$ cat src/rtl/id_tok_pkg.sv
// Shared types and constants for the streaming identifier/number tokenizer.
// Character classes, suffix-recogniser states and token type encodings live here.
package id_tok_pkg;

  typedef enum logic [1:0] {
    CC_LETTER = 2'd0,
    CC_DIGIT  = 2'd1,
    CC_UNDER  = 2'd2,
    CC_DELIM  = 2'd3
  } char_class_e;

  typedef enum logic [1:0] {
    S_NONE = 2'd0,
    S_LET  = 2'd1,
    S_DIG  = 2'd2
  } suffix_e;

  // Encodings are visible on the tok_type port, so the values are fixed.
  typedef enum logic [1:0] {
    TOK_IDENT  = 2'd0,
    TOK_NUMBER = 2'd1,
    TOK_BAD    = 2'd2,
    TOK_OVF    = 2'd3
  } tok_type_e;

  localparam logic [7:0] ASCII_UP_A  = 8'h41;
  localparam logic [7:0] ASCII_UP_Z  = 8'h5A;
  localparam logic [7:0] ASCII_LO_A  = 8'h61;
  localparam logic [7:0] ASCII_LO_Z  = 8'h7A;
  localparam logic [7:0] ASCII_ZERO  = 8'h30;
  localparam logic [7:0] ASCII_NINE  = 8'h39;
  localparam logic [7:0] ASCII_UNDER = 8'h5F;

  function automatic char_class_e classify_byte(input logic [7:0] b);
    char_class_e cc;
    cc = CC_DELIM;
    if ((b >= ASCII_UP_A && b <= ASCII_UP_Z) || (b >= ASCII_LO_A && b <= ASCII_LO_Z)) begin
      cc = CC_LETTER;
    end else if (b >= ASCII_ZERO && b <= ASCII_NINE) begin
      cc = CC_DIGIT;
    end else if (b == ASCII_UNDER) begin
      cc = CC_UNDER;
    end
    return cc;
  endfunction

endpackage

$ cat src/rtl/id_char_class.sv
// Combinational character classifier. Any nonzero bit above the low byte
// forces DELIM, so wide character sets never alias onto ASCII letters.
module id_char_class
  import id_tok_pkg::*;
#(
  parameter int CHAR_W = 8
) (
  input  logic [CHAR_W-1:0] char_i,
  output char_class_e       class_o
);

  logic [7:0] low_byte;
  logic       high_nz;

  generate
    if (CHAR_W > 8) begin : g_wide
      assign low_byte = char_i[7:0];
      assign high_nz  = |char_i[CHAR_W-1:8];
    end else if (CHAR_W == 8) begin : g_byte
      assign low_byte = char_i;
      assign high_nz  = 1'b0;
    end else begin : g_narrow
      assign low_byte = 8'(char_i);
      assign high_nz  = 1'b0;
    end
  endgenerate

  assign class_o = high_nz ? CC_DELIM : classify_byte(low_byte);

endmodule

$ cat src/rtl/id_tokenizer.sv
// Streaming tokenizer: suffix recogniser for letters+digits+, plus delimiter
// segmentation with token classification, length and a saturating token count.
module id_tokenizer
  import id_tok_pkg::*;
#(
  parameter  int CHAR_W  = 8,
  parameter  int MAX_LEN = 16,
  parameter  int CNT_W   = 16,
  localparam int LEN_W   = $clog2(MAX_LEN + 2)
) (
  input  logic              clk,
  input  logic              reset,
  input  logic              char_valid,
  input  logic [CHAR_W-1:0] char,
  output logic              match,
  output logic              tok_valid,
  output logic [1:0]        tok_type,
  output logic [LEN_W-1:0]  tok_len,
  output logic [CNT_W-1:0]  tok_count
);

  // Length saturates one past the legal maximum; that value marks overflow.
  localparam logic [LEN_W-1:0] LEN_SAT = LEN_W'(MAX_LEN + 1);
  localparam logic [LEN_W-1:0] LEN_MAX = LEN_W'(MAX_LEN);

  char_class_e cc;

  id_char_class #(
    .CHAR_W (CHAR_W)
  ) u_char_class (
    .char_i  (char),
    .class_o (cc)
  );

  suffix_e          state_q,     state_d;
  tok_type_e        cls_q,       cls_d;
  logic [LEN_W-1:0] len_q,       len_d;
  logic             match_q,     match_d;
  logic             tok_valid_q, tok_valid_d;
  tok_type_e        tok_type_q,  tok_type_d;
  logic [LEN_W-1:0] tok_len_q,   tok_len_d;
  logic [CNT_W-1:0] tok_count_q, tok_count_d;

  always_comb begin
    // NOTE: every _d gets a hold/default value first so no path leaves it
    // unassigned; that is what keeps this block from inferring latches.
    state_d     = state_q;
    cls_d       = cls_q;
    len_d       = len_q;
    match_d     = match_q;
    tok_valid_d = 1'b0;
    tok_type_d  = tok_type_q;
    tok_len_d   = tok_len_q;
    tok_count_d = tok_count_q;

    if (char_valid) begin
      case (cc)
        CC_LETTER: state_d = S_LET;
        CC_DIGIT:  state_d = (state_q == S_NONE) ? S_NONE : S_DIG;
        default:   state_d = S_NONE;
      endcase
      match_d = (state_d == S_DIG);

      if (cc == CC_DELIM) begin
        // A delimiter with nothing accumulated is a no-op beyond the suffix reset.
        if (len_q != '0) begin
          tok_valid_d = 1'b1;
          tok_type_d  = (len_q == LEN_SAT) ? TOK_OVF : cls_q;
          tok_len_d   = (len_q == LEN_SAT) ? LEN_MAX : len_q;
          if (tok_count_q != '1) begin
            tok_count_d = tok_count_q + CNT_W'(1);
          end
          len_d = '0;
          cls_d = TOK_IDENT;
        end
      end else begin
        if (len_q != LEN_SAT) begin
          len_d = len_q + LEN_W'(1);
        end
        if (len_q == '0) begin
          cls_d = (cc == CC_DIGIT) ? TOK_NUMBER : TOK_IDENT;
        end else if (cls_q == TOK_NUMBER && cc != CC_DIGIT) begin
          cls_d = TOK_BAD;
        end
      end
    end
  end

  always_ff @(posedge clk) begin
    // NOTE: state registers use non-blocking assignments so every flop
    // samples the pre-edge values regardless of statement order.
    if (reset) begin
      state_q     <= S_NONE;
      cls_q       <= TOK_IDENT;
      len_q       <= '0;
      match_q     <= 1'b0;
      tok_valid_q <= 1'b0;
      tok_type_q  <= TOK_IDENT;
      tok_len_q   <= '0;
      tok_count_q <= '0;
    end else begin
      state_q     <= state_d;
      cls_q       <= cls_d;
      len_q       <= len_d;
      match_q     <= match_d;
      tok_valid_q <= tok_valid_d;
      tok_type_q  <= tok_type_d;
      tok_len_q   <= tok_len_d;
      tok_count_q <= tok_count_d;
    end
  end

  assign match     = match_q;
  assign tok_valid = tok_valid_q;
  assign tok_type  = tok_type_q;
  assign tok_len   = tok_len_q;
  assign tok_count = tok_count_q;

endmodule

$ cat config.mk
export PLATFORM = asap7
export DESIGN_NAME = id_tokenizer
export DESIGN_NICKNAME = d
export VERILOG_FILES = /design/src/rtl/id_tok_pkg.sv /design/src/rtl/id_char_class.sv /design/src/rtl/id_tokenizer.sv
export SDC_FILE = /design/constraint.sdc
export NUM_CORES = 1
export LEC_CHECK = 0
export ABC_AREA = 1
export BUFFER_PORTS_ARGS = -buffer_cell BUFx2_ASAP7_75t_R
export CORE_MARGIN = 1
export CORE_UTILIZATION = 55
export CORNER = WC
export CTS_CLUSTER_SIZE = 8
export DETAILED_ROUTE_END_ITERATION = 7
export PLACE_DENSITY = 0.83
export SKIP_LAST_GASP = 1
export SLEW_MARGIN = 20
export SYNTH_ARGS = -nofsm -noshare
export SYNTH_HDL_FRONTEND = slang
export SYNTH_SLANG_ARGS = --single-unit
export TNS_END_PERCENT = 10
$ cat constraint.sdc
# times in ps, capacitances in fF
create_clock -name clk -period 590 [get_ports clk]
set_input_delay 59 -clock clk [delete_from_list [all_inputs] [get_ports clk]]
set_output_delay 59 -clock clk [all_outputs]
set_load 10 [all_outputs]
After elaboration in Yosys (flattened, before gate mapping) --
Index checks and enable logic that the tools add are counted.
Cells by class: equality and inequality tests 10, reduce and logical (&&, ||, !) cells 16, add/sub/neg operators 2, muxes and demuxes 17, $lt $le $gt $ge 6, bitwise logic cells 2
Operator list (count):
- 5-bit 2-to-1 mux | 4
- 2-bit 2-to-1 mux | 9
- 16-bit by 1-bit adder with 16-bit output, second input constant | 1
- 8-bit by 7-bit greater-or-equal comparator with 1-bit output, second input constant | 2
- 8-bit by 7-bit less-or-equal comparator with 1-bit output, second input constant | 2
- 16-bit inequality test, second input constant | 1
- 3-bit AND reduction | 3
- 8-bit by 7-bit == test with 1-bit output, second input constant | 1
- 8-bit by 6-bit greater-or-equal comparator with 1-bit output, second input constant | 1
- 8-bit by 6-bit less-or-equal comparator with 1-bit output, second input constant | 1
- 5-bit by 1-bit adder with 5-bit output, second input constant | 1
- 5-bit == test, second input constant | 1
- 5-bit zero test | 1
- 5-bit inequality test, second input constant | 1
- 5-bit nonzero test | 1
- 2-bit by 1-bit == test with 1-bit output, second input constant | 2
- 2-bit == test, second input constant | 2
- 1-bit logical AND | 4
- 2-bit zero test | 2
- 2-bit by 1-bit inequality test with 1-bit output, second input constant | 2
- 2-bit case mux with 2 select lines | 1
- 4-bit AND reduction | 1
- 1-bit 2-to-1 mux | 3
- 3-bit nonzero test | 1
- other kinds (4) | 5
Storage, ports and cells: output and inout bits 25, register bits 34

Logic depth before layout (Yosys ltp) --
Gate-level depths: netlist (run 1).
depth in word-level cells 9, mapped depth 11, depth with buffers taken out 10

Cells and area by module --
A second synthesis (run 1) with hierarchy kept.
Unflattened totals: cell total of the unflattened synthesis 277, area total of the unflattened synthesis 32.003 µm²
By module, submodules not included:
- id_tokenizer | times used 1, seq. area each 9.623 µm², area each 29.612 µm², cells an instance 255
- id_char_class | times used 1, seq. area each 0.000 µm², area each 2.391 µm², cells an instance 22

Worst setup path before layout (run 1) --
No wires, ideal clock.
path type reg-to-reg, start register tok_count_q[14] (netlist: tok_count[14]), end register tok_count_q[14] (netlist: tok_count[14]), setup time 29.9 ps, required time 560.1 ps, arrival time 404.6 ps, setup slack 155.4 ps, cell stages (with the launch flop) 8, path buffers 1, cells stage by stage DFFHQNx1 INVx1 AND2x2 INVx1 NOR3x2 BUFx2 OAI21x1 AOI21x1
On the way: longest elaborated chain between the ends 2
RTL lines:
- start: declaration | line id_tokenizer.sv:42 | logic [CNT_W-1:0] tok_count_q, tok_count_d;
- start signal: assignment | line id_tokenizer.sv:109 | tok_count_q <= tok_count_d;
- branches (longest 2 deep; another with 16-bit by 1-bit adder with 16-bit output)
Parallel ways; which one is timed is not known. A chain may end at the register's enable or synchronous reset.

Worst setup path in the final report (run 1) --
start register len_q[0], end register cls_q[1]
On the way: longest elaborated chain between the ends 3
RTL lines:
- start: declaration | line id_tokenizer.sv:37 | logic [LEN_W-1:0] len_q, len_d;
- start signal: assignment | line id_tokenizer.sv:104 | len_q <= len_d;
- 5-bit nonzero test / 5-bit zero test (equally long branches) | line id_tokenizer.sv:66, id_tokenizer.sv:80
- 2-bit by 1-bit inequality test with 1-bit output (no line) (tied with other cells)
- 3-bit AND reduction (no line) / 2-bit 2-to-1 mux (equally long branches)
- end signal: assignment | line id_tokenizer.sv:103 | cls_q <= cls_d;
- end: declaration | line id_tokenizer.sv:36 | tok_type_e cls_q, cls_d;
Several ways; a longest one is shown, not always the timed one.

==> reports/summary.md, run 1 <==
Fraction of post-synthesis cell area in the top cell type by area: 0.3037. By area the synthesized netlist is led by DFFHQNx1_ASAP7_75t_R (30%), AOI21x1_ASAP7_75t_R (9.2%), NAND2x1_ASAP7_75t_R (8.0%). The classification of the worst-slack hold path was primary input to register.

Along the worst hold path, the cell count comes to 2. The logs give 91.95 um2 for the overall die area and 2 for the number of iterations in the first detailed-routing pass. The ratio of cells with drive above 1 in the final layout is 0.3014. The run finished with clean final reports. The routed design uses 240 um of M3 wire. The type of the worst setup path was register to register. Setup total negative slack: 0 ps.

Across all layers, the routed design uses 2071 vias. Across the run, the number of max-cap violations was 0. Counting the buffers created by CTS gives 5. At the pin with the least slew margin, the transition time is 179.0 ps. The tools report the count of unique library cells instantiated by Yosys as 27. The analysis attributes to cell leakage a power of 452.0 nW. For hold timing, the worst endpoint is state_q[1]. The most common flop cell mapped by yosys was DFFHQNx1_ASAP7_75t_R. The peak ir drop on the vdd network was 0.5726 mV.

Of all cell types, the one taking the most synthesized area is DFFHQNx1_ASAP7_75t_R. The worst register-to-register path has a depth of 7. Ranked by instance count, the synthesized netlist is headed by INVx1_ASAP7_75t_R (41), DFFHQNx1_ASAP7_75t_R (33), NAND2x1_ASAP7_75t_R (29), NOR2x1_ASAP7_75t_R (29), AOI21x1_ASAP7_75t_R (25).

The maximum buffer depth of the clock tree was 2. Entering global routing, the biggest net connects 22 pins. Once detailed placement completed, the half-perimeter wirelength came to 371.7 um. The floorplan has 27 rows.

Worst flop-to-flop path endpoint: cls_q[1]. The core region is 55.11 um2. Detailed-routing wirelength on M2: 172 um. The startpoint identified for the worst register-to-register timing path is len_q[0]. The number of cells produced by synthesis was 257. The fill cell total of the finished layout is 303, and the power per cell area is 2504 mW/mm2. The number of max-slew violations in the final report was 0; the growth of design area from synthesis to finish was 12.98%. STA puts the critical path data arrival time at 524 ps. Timing would allow up to 2140 MHz.

The mapped netlist covers 31.68 um2. For the starting utilization of the core area, the log shows 0.5749. Routability-driven placement finished with a final weighted congestion of 0.5302. The H-tree was split into 2 levels. The tools report the worst clock skew as 6.471 ps. Setup repair after global routing left no endpoint under its margin. The number of antenna diodes in the final layout is 0. CTS saw 33 sinks. For this design the top-level I/O count stands at 36. Critical path data required time: 647 ps. The number of nets at the end of the flow came out at 303.

The share of synthesized area occupied by flip-flops and latches was 0.3037. The detailed-route vias per instance works out to 5.986. The final hold violation count was 0. Among all cell types in the netlist, the one instantiated most often is INVx1_ASAP7_75t_R. The routed design has 471 um of wire. TritonCTS built the clock tree. The relative max-transition margin was 0.4405; the number of resized instances in the post-cts repair step was 0.

The run gives 0 as the number of setup buffers added after CTS. The post-CTS clock slew at the launch and capture registers of the worst setup and hold paths was 47 ps; the overall power consumption was 0.08964 mW. The detailed router finished its first iteration with 33 violations. The share of flip-flops with an asynchronous set or reset after synthesis is 0. The all-layer global routing usage was 0.06938; the worst-path maximum fanout was 12.

The time the worst path needs with I/O delays and setup was 467.3 ps; the number of nets produced by synthesis was 268. STA classifies the critical path endpoint as a register. Critical path launch point type: a register.

The run gives 123 ps as the slack of the worst reg-to-reg path. The startpoint identified for the worst hold timing path is char_valid. The count of endpoints failing setup in the final report came out at 0. The total number of yosys warnings is 1, and the wire length per cell is 1.361 um.

The count of nets left with antenna violations once routing finished came out at 0. The mean instance size in the synthesized netlist was 0.1233 um2; the final global-route overflow total was 0. The first global-routing pass estimated 815 um of wire. For the via count of the first global-routing pass, the log shows 2033. The root buffer cell is BUFx2_ASAP7_75t_R. The die boundary height is 9.589 um.

The clock latency reported for the late side of the worst-skew pair is 74 ps, and the floorplan die width is 9.589 um. The share of the clock period used by the worst path is 0.7921. The detailed-routed wire length on M4 came out at 35 um. The register bit total from synthesis is 33, and the count of hold buffers inserted by post-cts repair is 0. For the DRC violation count after routing, the log shows 0.

The number of port buffers works out to 35.
routing by layer:
metal	vias to the layer above	track usage	share of wire
M7	-	0	0
M6	0	0	0
M5	0	0.03097	0.049
M4	28	0.02555	0.074
M3	81	0.1436	0.51
M2	1091	0.1379	0.37
M1	871	-	-
flip-flops by register name, summed over array words and instances (netlist names):
signal,count
len_q,5
state_q,2
tok_type,2
tok_len,5
cls_q,2
tok_count,16
tok_valid,1
logic make-up after synthesis:
family | Yosys count | synth area share
xor+xnor | 12 | 0.06075
flops | 33 | 0.3037
buf+inv | 55 | 0.09020
compound gates | 64 | 0.2352
simple gates | 93 | 0.3102
cells in the final DEF (no fill, tap or decap), drive strengths merged:
cell / n
OR4: 2
AND3: 5
INV: 45
XOR2: 12
OAI21: 19
OAI22: 2
OR3: 1
DFFHQN: 33
OA211: 1
NOR2: 33
NOR3: 3
NAND2: 32
AOI21: 25
AO21: 8
OA21: 5
AOI211: 4
NAND3: 7
OR2: 2
AND2: 8
BUF: 45
power breakdown:
part / switching (mW) / internal (mW)
combinational: 0.00656 / 0.00290
sequential: 0.000336 / 0.0524
clock: 0.0165 / 0.0104
cell type report:
class                      count  area, um2  share of cell area
clock buffer                   7     0.5540             0.01548
tap                           54      1.575             0.04399
multi-input combinational    169      19.20              0.5365
inverter                      45      2.027             0.05662
sequential                    33      9.623              0.2688
timing repair buffer          38      2.814             0.07862
how the worst max path moves through the flow:
stage	from	to	slack, ps
final	len_q[0]	cls_q[1]	123
after global routing	len_q[0]	cls_q[1]	93
after CTS	len_q[0]	cls_q[1]	117
after detailed placement	char[7]	cls_q[1]	115
after global placement	char[2]	tok_len[3]	122
after floorplan	tok_count[14]	tok_count[14]	155
per-stage QoR:
stage | cell area (um2) | instances | setup slack (ps) | utilization | hold WS (ps)
finish | 35.79 | 346 | 122.7 | 0.6495 | 16.40
global route | 35.79 | 346 | 93.22 | 0.6495 | 11.89
CTS | 35.79 | 346 | 117.0 | 0.6495 | 16.41
detailed placement | 35.24 | 339 | 114.8 | 0.6394 | 86.08
global placement | 35.24 | 339 | 121.8 | 0.6394 | 85.85
floorplan | 31.68 | 257 | 155.4 | - | 61.70
worst max-delay path, cell delays in order, from the launching register on:
cell	delay (ps)
DFFHQNx1_ASAP7_75t_R	114
NAND2x1_ASAP7_75t_R	40
OR3x1_ASAP7_75t_R	59
INVx1_ASAP7_75t_R	38
AOI21x1_ASAP7_75t_R	88
INVx1_ASAP7_75t_R	52
NOR2x1_ASAP7_75t_R	23
OA21x2_ASAP7_75t_R	33
Power figures use the tool's default switching activity.
==> run 2: changes to the inputs <==
==> constraint.sdc (replaced) <==
# times in ps, capacitances in fF
create_clock -name clk -period 434 [get_ports clk]
set_input_delay 43.4 -clock clk [delete_from_list [all_inputs] [get_ports clk]]
set_output_delay 43.4 -clock clk [all_outputs]
set_load 10 [all_outputs]
==> run 2 against run 1 <==
Compared with the run above: fmax is 12% higher; count of clock-buffer cells in the layout did not move; highest routed layer unchanged; first-iteration DRC count shrank 9.1%; register-to-register slack worse by 110 ps; routed wire length up 7.0%; via count increased by 3.6%; combinational power is 44% higher.
==> reports/summary.md, run 2 (synthesized netlist as in run 1, its figures left out) <==
The estimated wirelength of the detail-placed design was 388.6 um (+4.5%); the detailed-route vias per instance was 5.978 (-0.13%). The run finished with clean final reports. The number of cell instances on the worst register-to-register path came out at 8 (+1). For the all-layer global routing usage, the log shows 0.07427 (+0.004892). The number of diodes added for antenna fixing was 0 (unchanged); the floorplan die width was 9.589 um (unchanged). The worst flop-to-flop path endpoint is tok_count[13]. The final weighted congestion in routability-driven placement came out at 0.5176 (-2.4%). The routed via count is 2146 (+3.6%), and the core footprint is 55.11 um2 (unchanged). The worst setup path is launched from a register. The worst-path maximum fanout came out at 15 (+3).

The CTS sink count is 33 (unchanged), and the power per cell area is 3402 mW/mm2 (+36%). The pin slew with the least headroom to its limit works out to 113.5 ps (-65.53 ps). The min-delay analysis places its worst path in the category primary input to register.

The detailed-routing wirelength on M2 was 188 um (+9.3%). The tools report the maximum buffer depth of the clock tree as 2 (unchanged). The data arrival at the endpoint of the critical path was 470 ps (-54 ps).

The total of max-cap violations was 0 (unchanged). The number of flip-flops in the largest register is 16 (unchanged), and the residual antenna-violating net count after detailed routing is 0 (unchanged). Number of clock buffers inserted by TritonCTS: 5 (unchanged). Highest routing layer actually used: M5. Number of nets at the end of the flow: 315 (+4.0%). The critical path in this run is classified as register to register. The worst stage delay on the critical path works out to 104 ps (-10 ps).

Final design utilization: 0.6685 (+0.01905). The M3 wire length was 260 um (+8.3%); the growth of design area from synthesis to finish was 16.29%. The cell count of the worst hold path works out to 2 (unchanged). The count of endpoints failing setup in the final report is 0 (unchanged). The number of max-slew violations in the final report was 0 (unchanged). Clock latency reported for the late side of the worst-skew pair: 78 ps (+4 ps).

Initial detailed-routing violation count: 30 (-9.1%). For the total number of H-tree levels, the log shows 2 (unchanged). Total wire length: 504 um (+7.0%).

The logs give 2118 (+4.2%) for the via count of the first global-routing pass and 2399 MHz (+12%) for the maximum clock frequency. The most common cell after layout, fill and taps aside was BUFx2_ASAP7_75t_R. The DRC violation count after routing was 0 (unchanged); the maximum number of pins on one net before global-route repair was 18 (-18%). The critical path data required time was 487 ps (-160 ps). The peak ir drop on the vdd network is 1.043 mV (+82%). TritonCTS built the clock tree. The worst register-to-register path begins at tok_count[1].

The tools report the root buffer cell as BUFx2_ASAP7_75t_R. Setup repair after global routing could not meet its margin everywhere. The relative max-transition margin is 0.6453 (+0.2048), and the die boundary height is 9.589 um (unchanged). The worst clock skew was 7.821 ps (+1.349 ps). The slack of the worst reg-to-reg path is 17 ps (-105 ps). The post-CTS clock slew at the launch and capture registers of the worst setup and hold paths was 53 ps (+5 ps); the detailed-routed wire length on M4 was 34 um (-2.9%). The number of iterations in the first detailed-routing pass is 4 (+2), and the fill cell total of the finished layout is 321 (+5.9%). The top cell types in the final layout, fill and taps aside, are BUFx2_ASAP7_75t_R (51), INVx1_ASAP7_75t_R (40), DFFHQNx1_ASAP7_75t_R (33). The worst setup path is captured at a register. The time the worst path needs with I/O delays and setup was 416.8 ps (-50.54 ps); the static leakage was 479.2 nW (+6.0%).

The footprint of the multi-input gates is 19.20 um2 (unchanged), and the wire length per cell is 1.404 um (+3.1%). The starting utilization of the core area was 0.5749 (unchanged). Ratio of cells with drive above 1 in the final layout: 0.3344 (+0.03306). The tools report the launch point of the critical path as tok_count[1].

The I/O pin count was 36 (unchanged). The path with the worst hold slack has its endpoint at tok_count[8]. For the overall die area, the log shows 91.95 um2 (unchanged). For the setup total negative slack, the log shows 0 ps (unchanged).

The critical path goes through NOR2x1, NAND2x2, NOR2x2, NAND3x2, NOR3x2, BUFx3, OAI21x1, AOI21x1. The share of the clock period used by the worst path was 0.9604 (+0.1683); the final-layout worst hold slack was 16.43 ps (+0.03090 ps). The startpoint identified for the worst hold timing path is reset. Final hold violation count: 0 (unchanged). The critical-path cell with the highest stage delay is DFFHQNx1_ASAP7_75t_R.

The flip-flop and latch area is 9.623 um2 (unchanged), and the number of port buffers is 35 (unchanged). The first-pass GRT wire length came out at 872 um (+7.0%). The total number of placement rows came out at 27 (unchanged). The tools report the final global-route overflow total as 0 (unchanged).
## run 2: per-layer routing
metal / up-vias / GRT usage
M1: 897 / -
M2: 1139 / 0.1502
M3: 83 / 0.1565
M4: 27 / 0.02555
M5: 0 / 0.02811
M6: 0 / 0
M7: - / 0
## run 2: cell type report
class,instances,area share
inverter,45,0.05540
clock inverter,1,0.001979
tap,54,0.04274
multi-input combinational,169,0.5212
timing repair buffer,50,0.1025
sequential,33,0.2612
clock buffer,7,0.01504
## run 2: how the worst max path moves through the flow
stage | cells past startpoint | end | slack (ps)
after floorplan | 9 | tok_count[4] | 0.8
after global placement | 8 | tok_count[13] | 16
after detailed placement | 8 | tok_count[5] | 6
after CTS | 8 | tok_count[13] | 4
after global routing | 8 | tok_count[13] | -2
final | 8 | tok_count[13] | 17
## run 2: report_power, final
group	total [mW]	internal (mW)	leakage (nW)	switching, mW
logic	0.0141	0.00452	387	0.00923
clock network	0.0395	0.0150	8.60	0.0246
registers	0.0717	0.0712	83.1	0.000367
## run 2: critical path: cells and delay by family, from the launching register on
| kind | cells | cell delay (ps) |
|---|---|---|
| compound gates | 2 | 49 |
| buf+inv | 1 | 71 |
| flops | 1 | 104 |
| simple gates | 5 | 164 |
## run 2: stage by stage
step	setup slack [ps]	instances	cell area, um2	total power, mW
2_1_floorplan	0.8280	257	31.70	0.08529
3_3_place_gp	15.63	347	35.84	0.08863
3_5_place_dp	6.259	347	35.84	0.08872
4_1_cts	3.949	356	36.55	0.1257
5_1_grt	-1.711	359	36.84	0.1285
6_report	17.19	359	36.84	0.1254
## run 2: what timing repair did
item / in CTS / in global routing
endpoints found under the setup margin: 13 / 14
resized for setup: 1 / 0
hold buffers: 1 / 0
setup buffers: 0 / 3
pin swaps: 0 / 1
endpoints found under the hold margin: 1 / 0
==> run 3: changes to the inputs <==
--- a/config.mk
+++ b/config.mk
@@ -5,17 +5,18 @@
 export SDC_FILE = /design/constraint.sdc
 export NUM_CORES = 1
 export LEC_CHECK = 0
-export ABC_AREA = 1
 export BUFFER_PORTS_ARGS = -buffer_cell BUFx2_ASAP7_75t_R
 export CORE_MARGIN = 1
 export CORE_UTILIZATION = 55
 export CORNER = WC
 export CTS_CLUSTER_SIZE = 8
 export DETAILED_ROUTE_END_ITERATION = 7
-export PLACE_DENSITY = 0.83
+export PLACE_DENSITY = 0.84
 export SKIP_LAST_GASP = 1
 export SLEW_MARGIN = 20
 export SYNTH_ARGS = -nofsm -noshare
 export SYNTH_HDL_FRONTEND = slang
+export SYNTH_HIERARCHICAL = 1
+export SYNTH_MINIMUM_KEEP_SIZE = 0
 export SYNTH_SLANG_ARGS = --single-unit
 export TNS_END_PERCENT = 10
==> run 3 against run 2 <==
Compared with the run above: worst setup slack improved by 2.7 ps; sequential power increased by 2%; highest routed layer unchanged; final area decreased by 11%; sequential share of layout area increased by 3.3 points; largest cell class unchanged; combinational power increased by 40%; utilization increased by 3.3 points; critical endpoint is now tok_count[3].
==> reports/summary.md, run 3 <==
The worst setup path is launched from a primary input. The time the worst path needs with I/O delays and setup was 414.1 ps (-2.682 ps). Leaving out fill and tap cells, the most frequent cells in the layout are BUFx2_ASAP7_75t_R (73), INVx1_ASAP7_75t_R (42), DFFHQNx1_ASAP7_75t_R (33). The switching power total is 0.03576 mW (+4.7%). After synthesis, the most frequently instantiated cells are INVx1_ASAP7_75t_R (42), DFFHQNx1_ASAP7_75t_R (33), AND2x2_ASAP7_75t_R (12), NAND2x1_ASAP7_75t_R (12), OR3x1_ASAP7_75t_R (12). The core footprint was 46.66 um2 (-15%). The data arrival at the endpoint of the critical path is 467 ps (-3 ps).

The flow ran to the end, and the final reports show no timing, DRC or antenna violations. The die boundary height is 8.949 um (-6.7%), and the via count of the first global-routing pass is 2037 (-3.8%). The switching part of the total power was 0.2562 (-0.01629); the fraction of post-synthesis cell area in the top cell type by area was 0.3622 (+0.05851).

The wire length per cell is 1.476 um (+5.1%). The critical path data required time was 486 ps (about the same); the detailed-routed wire length on M4 was 43 um (+26%). The number of setup buffers added after CTS was 0 (unchanged); the DRC violation count after routing was 0 (unchanged).

The run gives 0 (unchanged) as the total of max-cap violations. Internal power summed over all cells: 0.1034 mW (+14%). For the maximum clock frequency, the log shows 2415 MHz (+0.65%). Static leakage: 449.8 nW (-6.1%). The count of unique library cells instantiated by Yosys came out at 32 (+19%). The tools report the first-pass GRT wire length as 830 um (-4.8%). For the all-layer global routing usage, the log shows 0.08206 (+0.007789). The number of resized instances in the post-cts repair step came out at 0 (-1). Placed cell count: 326 (-6.1%).

The run gives 188 um (unchanged) as the detailed-routing wirelength on M2. The share of synthesized area occupied by flip-flops and latches came out at 0.3622 (+0.05851). The share of power burned in registers was 0.521 (-0.051).

The number of diodes added for antenna fixing was 0 (unchanged). The mean instance size in the synthesized netlist came out at 0.1202 um2 (-2.5%). The number of iterations in the first detailed-routing pass is 2 (-2). Number of clock buffers inserted by TritonCTS: 5 (unchanged). The library cell with the highest instance count after synthesis was INVx1_ASAP7_75t_R. The number of max-slew violations in the final report is 0 (unchanged). The number of flip-flops in the largest register came out at 16 (unchanged). The clock network fraction of total power was 0.337 (+0.022). The I/O pin count was 36 (unchanged); the post-CTS clock slew at the launch and capture registers of the worst setup and hold paths was 47 ps (-5 ps).

Maximum number of pins on one net before global-route repair: 15 (-3). Summed over all instances, the cell type with the most area after synthesis is DFFHQNx1_ASAP7_75t_R. The final hold violation count is 0 (unchanged), and the register bit total from synthesis is 33 (unchanged).

The number of nets produced by synthesis was 232 (-13%); the growth of design area from synthesis to finish was 23.16%. The clock latency reported for the late side of the worst-skew pair is 76 ps (-2 ps), and the worst-path maximum fanout is 8 (-7). The critical path endpoint category was a register.

The floorplan die width was 8.949 um (-6.7%). The tools report the relative max-transition margin as 0.5883 (-0.05696). Setup repair after global routing left no endpoint under its margin. The routed via count was 2133 (-0.61%); the overall die area was 80.08 um2 (-13%). The initial detailed-routing violation count is 44 (+47%). The logs give 0 (unchanged) for the count of endpoints failing setup in the final report and 7.015 ps (-0.8056 ps) for the worst clock skew.

The type of the worst setup path was primary input to register. The overall power consumption is 0.1396 mW (+11%). The logs give 0 (-1) for the count of hold buffers inserted by post-cts repair and 33 (unchanged) for the CTS sink count. The share of flip-flops with an asynchronous set or reset after synthesis came out at 0 (unchanged). The pin slew with the least headroom to its limit works out to 131.7 ps (+18.23 ps).

The power per cell area came out at 4266 mW/mm2 (+25%). Among all flip-flop cells after synthesis, the most frequent one is DFFHQNx1_ASAP7_75t_R. The M3 wire length is 240 um (-7.7%), and the total number of yosys warnings is 33 (+32). Share of the clock period used by the worst path: 0.9542 (-0.006180). The final global-route overflow total was 0 (unchanged). The estimated wirelength of the detail-placed design was 396.4 um (+2.0%); the final weighted congestion in routability-driven placement was 0.5387 (+4.1%).

For the maximum buffer depth of the clock tree, the log shows 2 (unchanged). The total number of placement rows came out at 25 (-7.4%). The most common cell after layout, fill and taps aside was BUFx2_ASAP7_75t_R. The logs give 221 (-14%) for the number of cells produced by synthesis and 294 (-6.7%) for the number of nets at the end of the flow.

The peak ir drop on the vdd network was 1.245 mV (+19%); the detailed-route vias per instance was 6.386 (+6.8%). The number of port buffers was 35 (unchanged); the total number of H-tree levels was 2 (unchanged). Ranked by total cell area, the synthesized netlist is headed by DFFHQNx1_ASAP7_75t_R (36%), INVx1_ASAP7_75t_R (6.9%), OA211x2_ASAP7_75t_R (4.4%). Clock tree synthesis selected as its root buffer the cell BUFx2_ASAP7_75t_R. Residual antenna-violating net count after detailed routing: 0 (unchanged). The total wire length came out at 493 um (-2.2%).

TritonCTS built the clock tree. The starting utilization of the core area came out at 0.5694 (-0.005486). The ratio of cells with drive above 1 in the final layout was 0.4577 (+0.1233).

The tightest min-delay check is of the primary input to register type. The final instance count without filler cells was 334 (-7.0%); the netlist area before placement was 26.57 um2 (-16%). The combinational cell fraction of total power was 0.142 (+0.029).
## run 3: power by group through the flow
stage	clock [mW]	combinational (mW)	sequential, mW
floorplan	0	0.0144	0.0759
global placement	0	0.0194	0.0759
CTS	0.0469	0.0197	0.0728
detailed placement	0	0.0196	0.0759
finish	0.0470	0.0198	0.0728
global route	0.0492	0.0206	0.0728
## run 3: layer usage
metal  vias up  GRT usage  share of wire
M2        1134     0.1731           0.38
M7           -          0              0
M3         107     0.1651           0.49
M1         870          -              -
M5           0    0.03352          0.041
M6           0          0              0
M4          22    0.02781          0.087
## run 3: worst paths after layout
kind	startpoint	endpoint	slack, ps	cells after the start
setup / recovery	char[1]	tok_count[3]	20	10
hold / removal	char_valid	len_q[2]	26	3
setup reg to reg	tok_count[3]	tok_count[6]	21	5
hold reg to reg	tok_count[15]	tok_count[15]	83	1
## run 3: cell type report
cell class | count | area, um2
clock buffers | 8 | 0.8019
repair buffers | 71 | 5.220
fillers | 258 | 13.94
well taps | 50 | 1.458
inverters | 43 | 1.895
flip-flops and latches | 33 | 9.623
multi-input cells | 129 | 13.72
## run 3: per-stage QoR
| stage | setup slack (ps) | hold slack (ps) | setup TNS [ps] | util | area, um2 |
|---|---|---|---|---|---|
| CTS | 23.22 | 24.98 | 0 | 0.7013 | 32.72 |
| floorplan | -43.79 | 78.78 | -248.3 | - | 26.64 |
| finish | 19.87 | 26.30 | 0 | 0.7013 | 32.72 |
| global placement | -53.44 | 83.87 | -762.3 | 0.6841 | 31.92 |
| global route | 13.94 | 25.69 | 0 | 0.7013 | 32.72 |
| detailed placement | -60.45 | 83.09 | -899.6 | 0.6841 | 31.92 |
## run 3: kinds of logic after synthesis
kind of cell    count (synthesis)  synth area share
compound gates                 40            0.1630
xor+xnor                        6           0.03622
buf+inv                        59            0.1235
flops                          33            0.3622
simple gates                   83            0.3150
## run 3: critical path, cell delays in order
cell and delay [ps]:
BUFx2_ASAP7_75t_R 27, OR5x1_ASAP7_75t_R 72, OA21x2_ASAP7_75t_R 34, AOI22x1_ASAP7_75t_R 34, NAND2x2_ASAP7_75t_R 22, BUFx2_ASAP7_75t_R 37
NOR3x1_ASAP7_75t_R 56, AND4x2_ASAP7_75t_R 68, AO21x1_ASAP7_75t_R 31, OA211x2_ASAP7_75t_R 39
